File: src/rtl/serial_tx_pkg.sv
// Shared types and helpers for the buffered serial transmitter.
package serial_tx_pkg;

  typedef enum logic [1:0] {
    IDLE,
    SHIFT,
    DONE
  } tx_state_e;

  function automatic int unsigned nchunk(input int unsigned din_w, input int unsigned dout_w);
    return (din_w + dout_w - 1) / dout_w;
  endfunction

endpackage

File: src/rtl/serial_tx_fifo_buf.sv
// Synchronous word FIFO with registered full/empty flags derived from the next count.
module serial_tx_fifo_buf #(
  parameter int unsigned W     = 32,
  parameter int unsigned DEPTH = 4
) (
  input  logic                     clk,
  input  logic                     reset,
  input  logic [W-1:0]             din,
  input  logic                     push,
  input  logic                     pop,
  output logic [W-1:0]             dout,
  output logic                     full,
  output logic                     empty,
  output logic [$clog2(DEPTH):0]   count
);

  localparam int unsigned AW = $clog2(DEPTH);
  localparam logic [AW:0] FULLC = (AW+1)'(DEPTH);

  logic [W-1:0]  mem [DEPTH];
  logic [AW-1:0] rptr;
  logic [AW-1:0] wptr;
  logic          wr;
  logic          rd;
  logic [AW:0]   count_nx;

  // A push into a full FIFO is only accepted when a pop frees a slot in the same cycle.
  always_comb begin
    rd       = pop && !empty;
    wr       = push && (!full || rd);
    count_nx = count;
    case ({wr, rd})
      2'b10:   count_nx = count + 1'b1;
      2'b01:   count_nx = count - 1'b1;
      default: count_nx = count;
    endcase
  end

  assign dout = mem[rptr];

  always_ff @(posedge clk) begin
    if (wr) mem[wptr] <= din;
  end

  always_ff @(posedge clk or negedge reset) begin
    if (!reset) begin
      rptr  <= '0;
      wptr  <= '0;
      count <= '0;
      full  <= 1'b0;
      empty <= 1'b1;
    end else begin
      if (wr) wptr <= wptr + 1'b1;
      if (rd) rptr <= rptr + 1'b1;
      count <= count_nx;
      full  <= (count_nx == FULLC);
      empty <= (count_nx == '0);
    end
  end

endmodule

File: src/rtl/serial_transceiver_fifo.sv
// FIFO-buffered serialiser: words leave as DOUT_W-bit chunks, LSB chunk first, one per txTick.
// Optional even-parity output dpar when SERIAL_TX_PARITY_EN is defined.
module serial_transceiver_fifo
  import serial_tx_pkg::*;
#(
  parameter int unsigned DIN_W  = 32,
  parameter int unsigned DOUT_W = 5,
  parameter int unsigned DEPTH  = 4,
  parameter int unsigned CONT   = 0
) (
  input  logic              clk,
  input  logic              reset,
  input  logic [DIN_W-1:0]  din,
  input  logic              sample,
  input  logic              startTx,
  input  logic              txTick,
  output logic [DOUT_W-1:0] dout,
  output logic              txBusy,
  output logic              txDone,
  output logic              full,
  output logic              empty,
  output logic              ovf
`ifdef SERIAL_TX_PARITY_EN
  ,
  output logic              dpar
`endif
);

  localparam int unsigned NCHUNK = nchunk(DIN_W, DOUT_W);
  localparam int unsigned SHW    = NCHUNK * DOUT_W;
  localparam int unsigned IDXW   = (NCHUNK > 1) ? $clog2(NCHUNK) : 1;
  localparam logic [IDXW-1:0] LAST = IDXW'(NCHUNK - 1);

  tx_state_e                state;
  logic [SHW-1:0]           shreg;
  logic [IDXW-1:0]          idx;
  logic [DIN_W-1:0]         head;
  logic [$clog2(DEPTH):0]   fifo_cnt;
  logic                     has_word;
  logic                     load;
  logic [DOUT_W-1:0]        chunk;

  serial_tx_fifo_buf #(
    .W     (DIN_W),
    .DEPTH (DEPTH)
  ) u_fifo (
    .clk   (clk),
    .reset (reset),
    .din   (din),
    .push  (sample),
    .pop   (load),
    .dout  (head),
    .full  (full),
    .empty (empty),
    .count (fifo_cnt)
  );

  assign has_word = (fifo_cnt != '0);
  assign chunk    = shreg[32'(idx) * DOUT_W +: DOUT_W];

  always_comb begin
    load = 1'b0;
    if (has_word) begin
      if (state == IDLE && startTx)  load = 1'b1;
      if (state == DONE && CONT != 0) load = 1'b1;
    end
  end

  // IDLE and DONE share the load path; load already encodes which trigger applies.
  always_ff @(posedge clk or negedge reset) begin
    if (!reset) begin
      state  <= IDLE;
      shreg  <= '0;
      idx    <= '0;
      dout   <= '0;
      txBusy <= 1'b0;
      txDone <= 1'b0;
      ovf    <= 1'b0;
`ifdef SERIAL_TX_PARITY_EN
      dpar   <= 1'b0;
`endif
    end else begin
      txDone <= 1'b0;
      if (sample && full && !load) ovf <= 1'b1;
      case (state)
        IDLE, DONE: begin
          if (load) begin
            shreg  <= SHW'(head);
            idx    <= '0;
            txBusy <= 1'b1;
            state  <= SHIFT;
          end else begin
            state  <= IDLE;
          end
        end
        SHIFT: begin
          if (txTick) begin
            dout <= chunk;
`ifdef SERIAL_TX_PARITY_EN
            dpar <= ^chunk;
`endif
            idx  <= idx + 1'b1;
            if (idx == LAST) begin
              state  <= DONE;
              txBusy <= 1'b0;
              txDone <= 1'b1;
            end
          end
        end
        default: state <= IDLE;
      endcase
    end
  end

endmodule

File: config.mk
export PLATFORM = ihp-sg13g2
export DESIGN_NAME = serial_transceiver_fifo
export DESIGN_NICKNAME = d
export VERILOG_FILES = /design/src/rtl/serial_tx_pkg.sv /design/src/rtl/serial_tx_fifo_buf.sv /design/src/rtl/serial_transceiver_fifo.sv
export SDC_FILE = /design/constraint.sdc
export NUM_CORES = 1
export LEC_CHECK = 0
export BUFFER_PORTS_ARGS = -buffer_cell sg13g2_buf_1
export CAP_MARGIN = 20
export CORE_MARGIN = 30
export CORE_UTILIZATION = 55
export CTS_BUF_LIST = sg13g2_buf_8
export DETAILED_ROUTE_END_ITERATION = 10
export PLACE_DENSITY = 0.76
export SETUP_SLACK_MARGIN = 0.4
export SLEW_MARGIN = 40
export SYNTH_ARGS = -nofsm -noshare
export SYNTH_HDL_FRONTEND = slang
export SYNTH_SLANG_ARGS = --single-unit
export TNS_END_PERCENT = 100
File: constraint.sdc
create_clock -name clk -period 1.5 [get_ports clk]
set_input_delay 0.225 -clock clk [delete_from_list [all_inputs] [get_ports clk]]
set_output_delay 0.225 -clock clk [all_outputs]
set_load 0.02 [all_outputs]
==> impl_table.tex, run 1 <==
\begin{tabular}{lr}
\hline
Metric & Value \\
\hline
\multicolumn{2}{l}{\textbf{Run}} \\
Maxcap violations & 0 \\
\multicolumn{2}{l}{\textbf{Pwr}} \\
Switching power total & 4.36 mW \\
Pwr Total & 20.6 mW \\
Clock power frac & 0.185 \\
Power density normalized to cell area & 1120 nW/um\^{}2 \\
Register share of total power & 0.530 \\
Internal Dissipation & 16.2 mW \\
Switching Fraction & 0.212 \\
Maximum vdd ir drop & 7.20 mV \\
Static leakage & 682 nW \\
Share of total power in combinational logic & 0.285 \\
\multicolumn{2}{l}{\textbf{Placed design}} \\
Pre-CTS setup slack & 0.0995 ns \\
Inst Count DP & 715 \\
Global placer's final weighted congestion & 0.500 \\
Cell area after placement & 16200 sq um \\
Post-DP HPWL & 17700 um \\
Quantity of I/O buffers inserted on ports & 46 \\
\multicolumn{2}{l}{\textbf{STA}} \\
Final worst clock skew & 0.00843 ns \\
Number of max-fanout violations in the final report & 1 \\
Setup repair after global routing missed its margin & true \\
Worst-margin pin slew & 0.257 ns \\
Post-route setup slack & 0.334 ns \\
Hold violation total from the final report & 0 \\
Minimum clock period after layout & 1.17 ns \\
Total of endpoints with negative setup slack in the final report & 0 \\
Highest clock rate & 0.858 GHz \\
Worst hold-check slack & 0.147 ns \\
Aggregate negative setup slack & 0 ns \\
Portion of the clock cycle consumed by the worst path in the final layout & 0.777 \\
Rel. slew slack & 0.898 \\
Final max-slew violation count & 0 \\
\multicolumn{2}{l}{\textbf{Drt}} \\
DRC & 0 \\
Count of antenna-violating nets left after detailed routing & 0 \\
Total number of vias & 4789 \\
Iteration-0 DRC count of the detailed router & 236 \\
First-pass DRT Iterations & 4 \\
Post-detailed-route wirelength per cell & 30.8 um \\
Metal3 wire length & 11000 um \\
Number of vias per cell after detailed routing & 5.99 \\
Metal4 Wirelength & 503 um \\
Total detailed-routing wirelength & 24600 um \\
Routed length on Metal2 & 13100 um \\
\multicolumn{2}{l}{\textbf{Worst setup path}} \\
Delay of the slowest critical-path stage & 0.18 ns \\
Maximum fanout count along the critical path & 8 \\
Worst Setup Start Kind & flip-flop \\
Critical register-to-register path startpoint & u\_fifo.count[2] \\
Critical-path cell list & or3\_1, nand4\_1, buf\_4, buf\_1, buf\_8, buf\_8, mux2\_1, a21o\_1 \\
Number of cells traversed by the worst register-to-register path & 8 \\
Critical path capture point type & flip-flop \\
Data required time of the critical path & 1.69 ns \\
Most Frequent Cell on Critical Path & buf\_8 \\
Slowest cell on crit path & dfrbpq\_2 \\
Worst path top cell family by delay & buffers and inverters \\
CP bufs+invs & 4 \\
Endpoint of the lowest-slack register-to-register path & u\_fifo.full \\
Worst Path Arrival & 1.36 ns \\
Worst reg2reg setup slack & 0.33 ns \\
Critical path class & flip-flop to flip-flop \\
\multicolumn{2}{l}{\textbf{Status}} \\
Violations in the final reports & max-fanout violations \\
Status & finished, violations left \\
\multicolumn{2}{l}{\textbf{Global routing}} \\
Via count of the first global-routing pass & 5413 \\
Maximum number of pins on one net before global-route repair & 17 \\
GR Overflow Total & 0 \\
Initial antenna violation count & 0 \\
Total global routing track utilization & 0.0657 \\
Wire length of the first global-routing pass & 38200 um \\
\multicolumn{2}{l}{\textbf{Layout}} \\
Core occupancy in the finished layout & 0.692 \\
Count of placed standard cells in the final layout, fillers left out & 799 \\
Final Cell Area & 18400 sq um \\
Fraction of layout instances using a drive strength above 1 & 0.148 \\
Post-synthesis to final-layout area growth & 24.2\% \\
Filler cells & 1065 \\
Ant. Diodes & 0 \\
Post-layout nets & 828 \\
\multicolumn{2}{l}{\textbf{CTS}} \\
Number of buffers between clock root and the deepest sink & 3 \\
Quantity of hold-fixing buffers added after cts & 0 \\
Clock Root Buffer & buf\_8 \\
CTS tree & done \\
Clock slew at reported path FFs & 0.03 ns \\
Clock latency reported for the late side of the worst-skew pair & 0.31 ns \\
Total CTS buffers & 49 \\
Total number of clock tree sinks & 182 \\
Number of H-tree levels & 5 \\
\multicolumn{2}{l}{\textbf{Floorplanning}} \\
Tap Count & 0 \\
Die height & 224 um \\
Floorplan die area & 50300 sq um \\
Placement Rows & 43 \\
Die width & 224 um \\
Number of top-level design ports & 47 \\
Core area & 26600 sq um \\
Starting Density & 0.557 \\
\multicolumn{2}{l}{\textbf{Synthesis}} \\
Warnings from Yosys & 1 \\
Post-synth design cell area & 14800 sq um \\
Cells after Synth & 516 \\
Register area share after synthesis & 0.601 \\
Synthesized area divided by synthesized cell count & 28.7 sq um \\
Register bit total from synthesis & 182 \\
Number of different library cells in the post-synthesis netlist & 30 \\
\multicolumn{2}{l}{\textbf{Worst hold path}} \\
Worst hold path class & input port to flip-flop \\
Endpoint with the worst hold slack & u\_fifo.mem[0][21] \\
Min-delay src & din[21] \\
Min-Delay Path Depth & 2 \\
\hline
\end{tabular}
metal layers:
| metal | global-route usage | part of all wire | vias up |
|---|---|---|---|
| Metal4 | 0.000769 | 0.020 | 0 |
| Metal1 | - | - | 2508 |
| Metal2 | 0.158 | 0.53 | 2221 |
| Metal5 | 0 | 0 | - |
| Metal3 | 0.109 | 0.45 | 60 |
layout make-up:
| class | instances | area (sq um) | share of cell area |
|---|---|---|---|
| clock buffer | 49 | 1160 | 0.0628 |
| sequential | 182 | 8930 | 0.485 |
| multi-input combinational | 286 | 5330 | 0.290 |
| inverter | 10 | 54.4 | 0.00296 |
| clock inverter | 10 | 54.4 | 0.00296 |
| tie | 128 | 929 | 0.0505 |
| timing repair buffer | 134 | 1960 | 0.106 |
power by group through the flow:
stage	registers, mW	logic (mW)	clock network [mW]
after floorplan	10.5	4.31	0
after global placement	10.9	4.97	0
after detailed placement	11.0	5.06	0
after CTS	10.9	5.69	3.83
after global routing	11.1	6.29	4.06
final	10.9	5.87	3.80
state kept, by name, summed over array words and instances, names as in the netlist:
name          flops
u_fifo.mem      128
u_fifo.empty      1
u_fifo.count      3
idx               3
ovf               1
state             2
u_fifo.full       1
txBusy            1
u_fifo.wptr       2
dout              5
txDone            1
shreg            32
u_fifo.rptr       2
synthesized netlist by cell type:
cell | count | area [sq um]
nor2b_1 | 4 | 36.3
a22oi_1 | 3 | 32.5
inv_1 | 10 | 54.4
and3_1 | 1 | 12.7
buf_2 | 9 | 81.6
and2_1 | 4 | 36.3
nand2_1 | 7 | 50.8
nor2_1 | 7 | 50.8
buf_8 | 14 | 330
mux2_1 | 170 | 3080
a21o_1 | 1 | 12.7
nand4_1 | 3 | 32.7
or2_1 | 1 | 9.07
nand3_1 | 4 | 36.3
buf_16 | 1 | 45.4
xnor2_1 | 3 | 43.5
o21ai_1 | 3 | 27.2
xor2_1 | 5 | 72.6
nand2b_1 | 6 | 54.4
tiehi | 1 | 7.26
buf_1 | 12 | 87.1
nor3_1 | 6 | 54.4
dfrbpq_1 | 182 | 8920
nand3b_1 | 2 | 25.4
a21oi_2 | 4 | 58.1
buf_4 | 1 | 14.5
mux4_1 | 37 | 1410
a21oi_1 | 10 | 90.7
nor4_1 | 2 | 21.8
or3_1 | 3 | 38.1
worst reg2reg max path, stage by stage, from the launching register on:
cell and delay [ns]:
dfrbpq_2 0.18, or3_1 0.16, nand4_1 0.06, buf_4 0.12, buf_1 0.09, buf_8 0.08
buf_8 0.08, mux2_1 0.17, a21o_1 0.11
cell families (layout without fill, tap and decap cells):
| family | Yosys count | in the layout | synth area share |
|---|---|---|---|
| DFF | 182 | 182 | 0.601 |
| buffers and inverters | 47 | 203 | 0.0414 |
| other | 1 | 128 | 0.000489 |
| AOI/OAI and AO/OA | 21 | 21 | 0.0149 |
| xor gates and xnor gates | 8 | 8 | 0.00783 |
| muxes | 207 | 207 | 0.303 |
| and+or+nand+nor | 50 | 50 | 0.0310 |
layout by cell type, fill, tap and decap left out:
cell type	n
nor4_2	1
inv_1	20
or3_1	3
nor4_1	1
a21oi_2	6
nand2_1	7
nand4_1	3
nor2_1	6
nor2_2	1
nand3b_1	2
dfrbpq_1	176
buf_4	4
a22oi_1	3
xnor2_1	3
nor3_1	4
nor3_2	2
nand3_1	4
buf_1	82
or2_1	1
nor2b_1	4
mux2_1	170
dfrbpq_2	6
tiehi	128
buf_16	14
buf_2	9
xor2_1	5
buf_8	74
a21oi_1	8
and3_2	1
and2_1	4
mux4_1	37
a21o_1	1
nand2b_1	6
o21ai_1	3
timing repair:
item                       CTS  global route
setup buffers               17             8
setup endpoints to repair  157           148
resized for setup           72            23
pin swaps                    5             3
worst max-delay path by stage:
stage / from / endpoint / cells after the start
after floorplan: u_fifo.count[0] / u_fifo.mem[2][10] / 7
after detailed placement: u_fifo.count[1] / u_fifo.mem[1][20] / 7
after global routing: u_fifo.count[1] / u_fifo.mem[1][11] / 7
after global placement: u_fifo.count[1] / u_fifo.mem[2][20] / 7
final: u_fifo.count[2] / u_fifo.full / 8
after CTS: u_fifo.count[0] / u_fifo.mem[1][16] / 7
Power figures use the tool's default switching activity.
==> inputs of run 2 (changes only) <==
--- a/config.mk
+++ b/config.mk
@@ -5,13 +5,14 @@
 export SDC_FILE = /design/constraint.sdc
 export NUM_CORES = 1
 export LEC_CHECK = 0
+export ABC_AREA = 1
 export BUFFER_PORTS_ARGS = -buffer_cell sg13g2_buf_1
 export CAP_MARGIN = 20
 export CORE_MARGIN = 30
 export CORE_UTILIZATION = 55
 export CTS_BUF_LIST = sg13g2_buf_8
 export DETAILED_ROUTE_END_ITERATION = 10
-export PLACE_DENSITY = 0.76
+export PLACE_DENSITY = 0.79
 export SETUP_SLACK_MARGIN = 0.4
 export SLEW_MARGIN = 40
 export SYNTH_ARGS = -nofsm -noshare
==> constraint.sdc (replaced) <==
create_clock -name clk -period 0.9 [get_ports clk]
set_input_delay 0.135 -clock clk [delete_from_list [all_inputs] [get_ports clk]]
set_output_delay 0.135 -clock clk [all_outputs]
set_load 0.02 [all_outputs]
==> run 2 against run 1 <==
Compared with the run above:
- the run ends with max-fanout violations, negative setup slack unresolved
- cell count rose by 60%
- non-clock buffer count rose by 106
- sequential power rose by 61%
- critical path type unchanged
- highest routed layer is now Metal5
==> impl_table.tex, run 2 <==
\begin{tabular}{lr}
\hline
Metric & Value \\
\hline
\multicolumn{2}{l}{\textbf{Status}} \\
Status & finished, violations left (unchanged) \\
Violations in the final reports & max-fanout violations, negative setup slack (was max-fanout violations) \\
\multicolumn{2}{l}{\textbf{Pwr}} \\
Static leakage & 644 nW (was 682 nW) \\
Pwr Total & 36.7 mW (was 20.6 mW) \\
Maximum vdd ir drop & 28.3 mV (was 7.20 mV) \\
Power density normalized to cell area & 1720 nW/um\^{}2 (was 1120 nW/um\^{}2) \\
\multicolumn{2}{l}{\textbf{STA}} \\
Hold violation total from the final report & 0 (unchanged) \\
Worst hold-check slack & 0.0573 ns (was 0.147 ns) \\
Final worst clock skew & 0.0112 ns (was 0.00843 ns) \\
Portion of the clock cycle consumed by the worst path in the final layout & 1.51 (was 0.777) \\
Worst-margin pin slew & 0.247 ns (was 0.257 ns) \\
Number of max-fanout violations in the final report & 1 (unchanged) \\
Minimum clock period after layout & 1.36 ns (was 1.17 ns) \\
Post-route setup slack & -0.455 ns (was 0.334 ns) \\
Highest clock rate & 0.738 GHz (was 0.858 GHz) \\
Rel. slew slack & 0.901 (was 0.898) \\
Aggregate negative setup slack & -65.24 ns (was 0 ns) \\
Total of endpoints with negative setup slack in the final report & 180 (was 0) \\
Setup repair after global routing missed its margin & true (unchanged) \\
Final max-slew violation count & 0 (unchanged) \\
\multicolumn{2}{l}{\textbf{Placed design}} \\
Post-DP HPWL & 20800 um (was 17700 um) \\
Inst Count DP & 1181 (was 715) \\
Quantity of I/O buffers inserted on ports & 46 (unchanged) \\
Pre-CTS setup slack & -0.438 ns (was 0.0995 ns) \\
Cell area after placement & 17600 sq um (was 16200 sq um) \\
Global placer's final weighted congestion & 0.493 (was 0.500) \\
\multicolumn{2}{l}{\textbf{Layout}} \\
Post-synthesis to final-layout area growth & 36.7\% (was 24.2\%) \\
Count of placed standard cells in the final layout, fillers left out & 1281 (was 799) \\
Fraction of layout instances using a drive strength above 1 & 0.221 (was 0.148) \\
Top flop regs & u\_fifo.mem: 128 flops, shreg: 32 flops, dout: 5 flops (unchanged) \\
Most common library cell in the layout ignoring fill and taps & o21ai\_1 (was dfrbpq\_1) \\
Core occupancy in the finished layout & 0.763 (was 0.692) \\
Post-layout nets & 1310 (was 828) \\
Register containing the most flip-flops in the final layout & u\_fifo.mem (unchanged) \\
Final Cell Area & 21300 sq um (was 18400 sq um) \\
Leading cell types in the layout, fill and taps excluded & 252 x o21ai\_1, 169 x dfrbpq\_1, 128 x tiehi, 111 x nand2\_1, 103 x buf\_1 (was 176 x dfrbpq\_1, 170 x mux2\_1, 128 x tiehi, 82 x buf\_1, 74 x buf\_8) \\
Number of flip-flops under the largest register name & 128 (unchanged) \\
Ant. Diodes & 0 (unchanged) \\
Filler cells & 984 (was 1065) \\
\multicolumn{2}{l}{\textbf{CTS}} \\
CTS tree & done (unchanged) \\
Clock latency reported for the late side of the worst-skew pair & 0.31 ns (about the same) \\
Clock Root Buffer & buf\_8 (unchanged) \\
Number of H-tree levels & 5 (unchanged) \\
Clock slew at reported path FFs & 0.03 ns (about the same) \\
Quantity of hold-fixing buffers added after cts & 0 (unchanged) \\
Number of buffers between clock root and the deepest sink & 3 (unchanged) \\
Total number of clock tree sinks & 182 (unchanged) \\
Total CTS buffers & 49 (unchanged) \\
\multicolumn{2}{l}{\textbf{Floorplanning}} \\
Floorplan die area & 52100 sq um (was 50300 sq um) \\
Die height & 228 um (was 224 um) \\
Core area & 27900 sq um (was 26600 sq um) \\
Starting Density & 0.558 (was 0.557) \\
Die width & 228 um (was 224 um) \\
Placement Rows & 44 (was 43) \\
Number of top-level design ports & 47 (unchanged) \\
Tap Count & 0 (unchanged) \\
\multicolumn{2}{l}{\textbf{Global routing}} \\
Total global routing track utilization & 0.0843 (was 0.0657) \\
Via count of the first global-routing pass & 7396 (was 5413) \\
Wire length of the first global-routing pass & 51000 um (was 38200 um) \\
GR Overflow Total & 0 (unchanged) \\
Maximum number of pins on one net before global-route repair & 17 (unchanged) \\
Initial antenna violation count & 0 (unchanged) \\
\multicolumn{2}{l}{\textbf{Drt}} \\
DRC & 0 (unchanged) \\
Post-detailed-route wirelength per cell & 26.8 um (was 30.8 um) \\
First-pass DRT Iterations & 4 (unchanged) \\
Total number of vias & 7614 (was 4789) \\
Total detailed-routing wirelength & 34300 um (was 24600 um) \\
Iteration-0 DRC count of the detailed router & 591 (was 236) \\
Count of antenna-violating nets left after detailed routing & 0 (unchanged) \\
Number of vias per cell after detailed routing & 5.94 (was 5.99) \\
\multicolumn{2}{l}{\textbf{Worst hold path}} \\
Min-delay src & din[19] (was din[21]) \\
Worst hold path class & input port to flip-flop (unchanged) \\
Min-Delay Path Depth & 3 (was 2) \\
Endpoint with the worst hold slack & u\_fifo.mem[2][19] (was u\_fifo.mem[0][21]) \\
\multicolumn{2}{l}{\textbf{Synthesis}} \\
Leading post-synthesis cells by cell area & dfrbpq\_1 57\%, o21ai\_1 15\%, nand2\_1 7.6\%, inv\_1 3.5\%, buf\_8 2.9\% (was dfrbpq\_1 60\%, mux2\_1 21\%, mux4\_1 9.5\%, buf\_8 2.2\%, a21oi\_1 0.61\%) \\
Compound-Gate Fraction of Synth Area & 0.181 (was 0.0149) \\
Cells after Synth & 916 (was 516) \\
Leading cell types by count after synthesis & 252 x o21ai\_1, 182 x dfrbpq\_1, 163 x nand2\_1, 100 x inv\_1, 46 x nor2\_1 (was 182 x dfrbpq\_1, 170 x mux2\_1, 37 x mux4\_1, 14 x buf\_8, 12 x buf\_1) \\
Mux contribution to synthesized area & 0.0256 (was 0.303) \\
Number of different library cells in the post-synthesis netlist & 27 (was 30) \\
Dominant combinational cell family by area after synthesis & compound AO/OA/AOI/OAI gates (was multiplexers) \\
Synthesized area divided by synthesized cell count & 17.0 sq um (was 28.7 sq um) \\
Main flop type after synthesis & dfrbpq\_1 (unchanged) \\
Simple-gate share of the synthesized area & 0.115 (was 0.0310) \\
Warnings from Yosys & 1 (unchanged) \\
Xor and xnor fraction of the mapped netlist area & 0.00373 (was 0.00783) \\
Register area share after synthesis & 0.572 (was 0.601) \\
Register bit total from synthesis & 182 (unchanged) \\
Most frequent cell after synthesis & o21ai\_1 (was dfrbpq\_1) \\
Synth area leader & dfrbpq\_1 (unchanged) \\
Post-synth design cell area & 15600 sq um (was 14800 sq um) \\
Share of the synthesized area in the top cell type & 0.572 (was 0.601) \\
\multicolumn{2}{l}{\textbf{Run}} \\
Maxcap violations & 0 (unchanged) \\
\multicolumn{2}{l}{\textbf{Worst setup path}} \\
Data required time of the critical path & 1.07 ns (was 1.69 ns) \\
Maximum fanout count along the critical path & 8 (unchanged) \\
Worst reg2reg setup slack & -0.46 ns (was 0.33 ns) \\
Number of cells traversed by the worst register-to-register path & 9 (was 8) \\
Delay of the slowest critical-path stage & 0.19 ns (was 0.18 ns) \\
CP bufs+invs & 4 (unchanged) \\
Critical register-to-register path startpoint & state[0] (was u\_fifo.count[2]) \\
Endpoint of the lowest-slack register-to-register path & u\_fifo.mem[3][27] (was u\_fifo.full) \\
Worst path top cell family by delay & buffers and inverters (unchanged) \\
Critical path capture point type & flip-flop (unchanged) \\
Worst Setup Start Kind & flip-flop (unchanged) \\
Worst Path Arrival & 1.52 ns (was 1.36 ns) \\
Slowest cell on crit path & dfrbpq\_2 (unchanged) \\
Critical-path cell list & nor3\_2, nand3\_1, a21oi\_2, buf\_1, nand3\_1, buf\_4, buf\_16, buf\_16, o21ai\_1 (was or3\_1, nand4\_1, buf\_4, buf\_1, buf\_8, buf\_8, mux2\_1, a21o\_1) \\
Critical path class & flip-flop to flip-flop (unchanged) \\
\hline
\end{tabular}
==> run 2: cell count changes in the layout (fill, tap and decap cells not counted), moves of 37 or more <==
cell,before,now
mux4_1,37,0
nand2_2,0,58
nand2_1,7,111
inv_1,20,102
o21ai_1,3,252
mux2_1,170,22
==> run 2: cell type report <==
type                       instances  area (sq um)  share of cell area
timing repair buffer             240          4320               0.203
multi-input combinational        571          5320               0.250
clock inverter                    10          54.4             0.00255
clock buffer                      49          1160              0.0542
sequential                       182          8940               0.420
inverter                         101           588              0.0276
tie                              128           929              0.0436
==> run 2: how the worst max path moves through the flow <==
| stage | end | cells after the start | startpoint | slack [ns] |
|---|---|---|---|---|
| 6_report | u_fifo.mem[3][27] | 9 | state[0] | -0.46 |
| 5_1_grt | u_fifo.mem[3][21] | 9 | state[0] | -0.56 |
| 4_1_cts | u_fifo.mem[2][0] | 8 | state[1] | -0.38 |
| 3_5_place_dp | u_fifo.mem[1][24] | 10 | startTx | -0.44 |
| 3_3_place_gp | u_fifo.mem[1][28] | 9 | startTx | -0.27 |
| 2_1_floorplan | u_fifo.mem[1][10] | 10 | state[0] | -0.24 |
==> run 2: kinds of logic (layout without fill, tap and decap cells) <==
kind of cell | after synthesis | after routing
mux | 22 | 22
other cells | 1 | 128
simple gates | 237 | 237
compound gates | 308 | 308
flops | 182 | 182
buf+inv | 162 | 400
xor+xnor | 4 | 4
==> run 2: worst register-to-register path, stage delays in order, from the launching register on <==
cell and delay (ns):
dfrbpq_2 0.19, nor3_2 0.13, nand3_1 0.13, a21oi_2 0.12, buf_1 0.11, nand3_1 0.11
buf_4 0.13, buf_16 0.10, buf_16 0.08, o21ai_1 0.10
==> run 2: where the power goes <==
part	switching [mW]	internal, mW	total, mW
Clock	2.39	4.02	6.41
Combinational	6.35	6.37	12.7
Sequential	1.47	16.1	17.6
==> run 2: what timing repair did <==
item | in CTS | in global routing
gates resized for setup | 180 | 48
pin swaps | 18 | 21
hold endpoints to repair | 0 | 0
setup endpoints to repair | 192 | 192
setup buffers | 28 | 13
==> run 2: layer usage <==
metal,up-vias,GRT usage,wire length (um)
Metal1,3769,-,-
Metal2,3479,0.234,19100
Metal3,359,0.116,12900
Metal4,7,0.00118,2220
Metal5,-,0,19
==> inputs of run 3 (changes only) <==
--- a/config.mk
+++ b/config.mk
@@ -17,5 +17,6 @@
 export SLEW_MARGIN = 40
 export SYNTH_ARGS = -nofsm -noshare
 export SYNTH_HDL_FRONTEND = slang
+export SYNTH_HIERARCHICAL = 1
 export SYNTH_SLANG_ARGS = --single-unit
 export TNS_END_PERCENT = 100
==> run 3 against run 2 <==
Compared with the run above:
- the flow still finishes with violations (max-fanout violations, negative setup slack)
- via count fell by 7.9%
- die area about the same
- clock skew is 0.0033 ns lower
- area after synthesis is essentially flat
- count of clock-buffer cells in the layout unchanged
==> impl_table.tex, run 3 <==
\begin{tabular}{lr}
\hline
Metric & Value \\
\hline
\multicolumn{2}{l}{\textbf{Status}} \\
Status & finished, violations left (unchanged) \\
Violations in the final reports & max-fanout violations, negative setup slack (unchanged) \\
\multicolumn{2}{l}{\textbf{Drt}} \\
DRC & 0 (unchanged) \\
Count of antenna-violating nets left after detailed routing & 0 (unchanged) \\
Post-detailed-route wirelength per cell & 24.3 um (was 26.8 um) \\
Total detailed-routing wirelength & 30000 um (was 34300 um) \\
Iteration-0 DRC count of the detailed router & 444 (was 591) \\
First-pass DRT Iterations & 5 (was 4) \\
Total number of vias & 7011 (was 7614) \\
Number of vias per cell after detailed routing & 5.66 (was 5.94) \\
\multicolumn{2}{l}{\textbf{CTS}} \\
Number of buffers between clock root and the deepest sink & 3 (unchanged) \\
Clock latency reported for the late side of the worst-skew pair & 0.31 ns (about the same) \\
Clock Root Buffer & buf\_8 (unchanged) \\
Total number of clock tree sinks & 182 (unchanged) \\
Clock slew at reported path FFs & 0.03 ns (about the same) \\
Quantity of hold-fixing buffers added after cts & 0 (unchanged) \\
Number of H-tree levels & 5 (unchanged) \\
CTS tree & done (unchanged) \\
Total CTS buffers & 49 (unchanged) \\
\multicolumn{2}{l}{\textbf{Layout}} \\
Number of flip-flops under the largest register name & 128 (unchanged) \\
Fraction of layout instances using a drive strength above 1 & 0.219 (was 0.221) \\
Most common library cell in the layout ignoring fill and taps & nand2\_1 (was o21ai\_1) \\
Post-layout nets & 1267 (was 1310) \\
Leading cell types in the layout, fill and taps excluded & 203 x nand2\_1, 167 x dfrbpq\_1, 131 x o21ai\_1, 128 x tiehi, 97 x buf\_8 (was 252 x o21ai\_1, 169 x dfrbpq\_1, 128 x tiehi, 111 x nand2\_1, 103 x buf\_1) \\
Register containing the most flip-flops in the final layout & u\_fifo/mem (was u\_fifo.mem) \\
Filler cells & 1176 (was 984) \\
Ant. Diodes & 0 (unchanged) \\
Post-synthesis to final-layout area growth & 29.4\% (was 36.7\%) \\
Top flop regs & u\_fifo/mem: 128 flops, shreg: 32 flops, dout: 5 flops (was u\_fifo.mem: 128 flops, shreg: 32 flops, dout: 5 flops) \\
\multicolumn{2}{l}{\textbf{Synthesis}} \\
Leading post-synthesis cells by cell area & dfrbpq\_1 57\%, nand2\_1 11\%, o21ai\_1 7.6\%, a21oi\_1 4.8\%, buf\_8 3.5\% (was dfrbpq\_1 57\%, o21ai\_1 15\%, nand2\_1 7.6\%, inv\_1 3.5\%, buf\_8 2.9\%) \\
Synth area leader & dfrbpq\_1 (unchanged) \\
Register area share after synthesis & 0.573 (was 0.572) \\
Register bit total from synthesis & 182 (unchanged) \\
Synthesized area divided by synthesized cell count & 17.4 sq um (was 17.0 sq um) \\
Share of the synthesized area in the top cell type & 0.573 (was 0.572) \\
Most frequent cell after synthesis & nand2\_1 (was o21ai\_1) \\
Warnings from Yosys & 4 (was 1) \\
Cells after Synth & 896 (was 916) \\
Leading cell types by count after synthesis & 236 x nand2\_1, 182 x dfrbpq\_1, 131 x o21ai\_1, 83 x a21oi\_1, 57 x inv\_1 (was 252 x o21ai\_1, 182 x dfrbpq\_1, 163 x nand2\_1, 100 x inv\_1, 46 x nor2\_1) \\
Post-synth design cell area & 15600 sq um (about the same) \\
Number of different library cells in the post-synthesis netlist & 25 (was 27) \\
Main flop type after synthesis & dfrbpq\_1 (unchanged) \\
\multicolumn{2}{l}{\textbf{STA}} \\
Portion of the clock cycle consumed by the worst path in the final layout & 1.46 (was 1.51) \\
Final max-slew violation count & 0 (unchanged) \\
Final worst clock skew & 0.00789 ns (was 0.0112 ns) \\
Post-route setup slack & -0.411 ns (was -0.455 ns) \\
Worst-margin pin slew & 0.229 ns (was 0.247 ns) \\
Hold violation total from the final report & 0 (unchanged) \\
Number of max-fanout violations in the final report & 1 (unchanged) \\
Rel. slew slack & 0.909 (was 0.901) \\
Total of endpoints with negative setup slack in the final report & 180 (unchanged) \\
Minimum clock period after layout & 1.31 ns (was 1.36 ns) \\
Setup repair after global routing missed its margin & true (unchanged) \\
Worst hold-check slack & 0.0600 ns (was 0.0573 ns) \\
Highest clock rate & 0.763 GHz (was 0.738 GHz) \\
\multicolumn{2}{l}{\textbf{Global routing}} \\
Via count of the first global-routing pass & 7057 (was 7396) \\
Initial antenna violation count & 0 (unchanged) \\
Wire length of the first global-routing pass & 45500 um (was 51000 um) \\
GR Overflow Total & 0 (unchanged) \\
Metal4 Resource Use GR & 0.00211 (was 0.00118) \\
Total global routing track utilization & 0.0746 (was 0.0843) \\
Maximum number of pins on one net before global-route repair & 17 (unchanged) \\
Global routing usage on Metal3 & 0.113 (was 0.116) \\
Routing usage on Metal2 & 0.192 (was 0.234) \\
Most utilized layer in the global route result & Metal2 (unchanged) \\
\multicolumn{2}{l}{\textbf{Worst setup path}} \\
Data required time of the critical path & 1.08 ns (was 1.07 ns) \\
Critical path capture point type & flip-flop (unchanged) \\
Critical path class & flip-flop to flip-flop (unchanged) \\
Worst Path Arrival & 1.49 ns (was 1.52 ns) \\
Worst Setup Start Kind & flip-flop (unchanged) \\
Maximum fanout count along the critical path & 6 (was 8) \\
\multicolumn{2}{l}{\textbf{Floorplanning}} \\
Die width & 228 um (about the same) \\
Die height & 228 um (about the same) \\
Starting Density & 0.557 (was 0.558) \\
Placement Rows & 44 (unchanged) \\
Tap Count & 0 (unchanged) \\
Number of top-level design ports & 47 (unchanged) \\
Core area & 27900 sq um (unchanged) \\
Floorplan die area & 52100 sq um (about the same) \\
\multicolumn{2}{l}{\textbf{Pwr}} \\
Switching Fraction & 0.266 (was 0.278) \\
Static leakage & 662 nW (was 644 nW) \\
Maximum vdd ir drop & 20.6 mV (was 28.3 mV) \\
Switching power total & 9.21 mW (was 10.2 mW) \\
Share of total power in combinational logic & 0.309 (was 0.347) \\
Register share of total power & 0.507 (was 0.479) \\
Internal Dissipation & 25.4 mW (was 26.5 mW) \\
Clock power frac & 0.183 (was 0.175) \\
Power density normalized to cell area & 1710 nW/um\^{}2 (was 1720 nW/um\^{}2) \\
\multicolumn{2}{l}{\textbf{Placed design}} \\
Pre-CTS setup slack & -0.412 ns (was -0.438 ns) \\
Post-DP HPWL & 20600 um (was 20800 um) \\
Global placer's final weighted congestion & 0.485 (was 0.493) \\
Quantity of I/O buffers inserted on ports & 46 (unchanged) \\
\multicolumn{2}{l}{\textbf{Worst hold path}} \\
Worst hold path class & input port to flip-flop (unchanged) \\
\multicolumn{2}{l}{\textbf{Run}} \\
Maxcap violations & 0 (unchanged) \\
\hline
\end{tabular}
[run 3: cell types whose count changed in the layout (fill, tap and decap cells not counted), sizes merged, moves of 4 or more]
| cell | change |
|---|---|
| buf | -25 |
| a22oi | +22 |
| nand2 | +70 |
| nor2b | +7 |
| o21ai | -121 |
| nor2 | -4 |
| nand2b | +8 |
| inv | -42 |
| nand3 | +5 |
| a21oi | +40 |
[run 3: cell type report]
class / count / area (sq um) / share of cell area
Clock buffer: 49 / 1160 / 0.0573
Clock inverter: 10 / 54.4 / 0.00270
Inverter: 59 / 363 / 0.0180
Multi-Input combinational cell: 595 / 5520 / 0.274
Sequential cell: 182 / 8940 / 0.444
Tie cell: 128 / 929 / 0.0461
Timing Repair Buffer: 215 / 3200 / 0.159
[run 3: power groups by stage]
stage	sequential (mW)	clock, mW	combinational [mW]
finish	17.5	6.34	10.7
global route	17.8	6.75	11.7
CTS	17.5	6.37	9.93
detailed placement	17.5	0	8.73
global placement	17.4	0	8.44
floorplan	17.1	0	7.44
[run 3: through the flow]
| stage | instance area (sq um) | utilization | std cells | TNS [ns] | total power, mW |
|---|---|---|---|---|---|
| final | 20200 | 0.721 | 1238 | -60.59 | 34.6 |
| after global routing | 20200 | 0.721 | 1238 | -73.01 | 36.2 |
| after CTS | 19700 | 0.706 | 1227 | -46.56 | 33.8 |
| after detailed placement | 17500 | 0.627 | 1141 | -54.96 | 26.2 |
| after global placement | 17500 | 0.627 | 1141 | -46.85 | 25.9 |
| after floorplan | 17300 | - | 1023 | -43.74 | 24.5 |
[run 3: cell families after synthesis]
family                    synth area share
other                             0.000466
xor gates and xnor gates           0.00466
buffers and inverters               0.0910
and+or+nand+nor                      0.154
AOI/OAI and AO/OA                    0.148
DFF                                  0.573
muxes                               0.0291
[run 3: repair_timing]
action,4_1_cts,5_1_grt
endpoints found under the setup margin,192,192
gates resized for setup,115,37
pin swaps,16,15
setup buffers,27,11
[run 3: path summary, 6_finish.rpt]
check                               endpoint  depth (start not counted)         startpoint  slack [ns]
max reg2reg                u_fifo/mem[0][28]                         10           state[1]       -0.41
max in group asynchronous          shreg[24]                          2              reset        0.46
max                        u_fifo/mem[0][28]                         10           state[1]       -0.41
min                        u_fifo/mem[0][10]                          3            din[10]        0.06
min reg2reg                u_fifo/mem[3][28]                          2  u_fifo/mem[3][28]        0.29
min in group asynchronous             idx[1]                          2              reset        0.25
[run 3: critical path: stages, from the launching register on]
cell and delay, ns:
dfrbpq_1 0.19, nor3_2 0.11, nand2_2 0.12, inv_8 0.03, nand2_2 0.05, a21oi_2 0.13, nand3_1 0.14, buf_4 0.14
buf_2 0.11, nand2_1 0.07, o21ai_1 0.07
[run 3: routing by layer]
metal   wire, um  share of wire
Metal2     16500           0.55
Metal5        13        0.00043
Metal4      1170          0.039
Metal3     12300           0.41
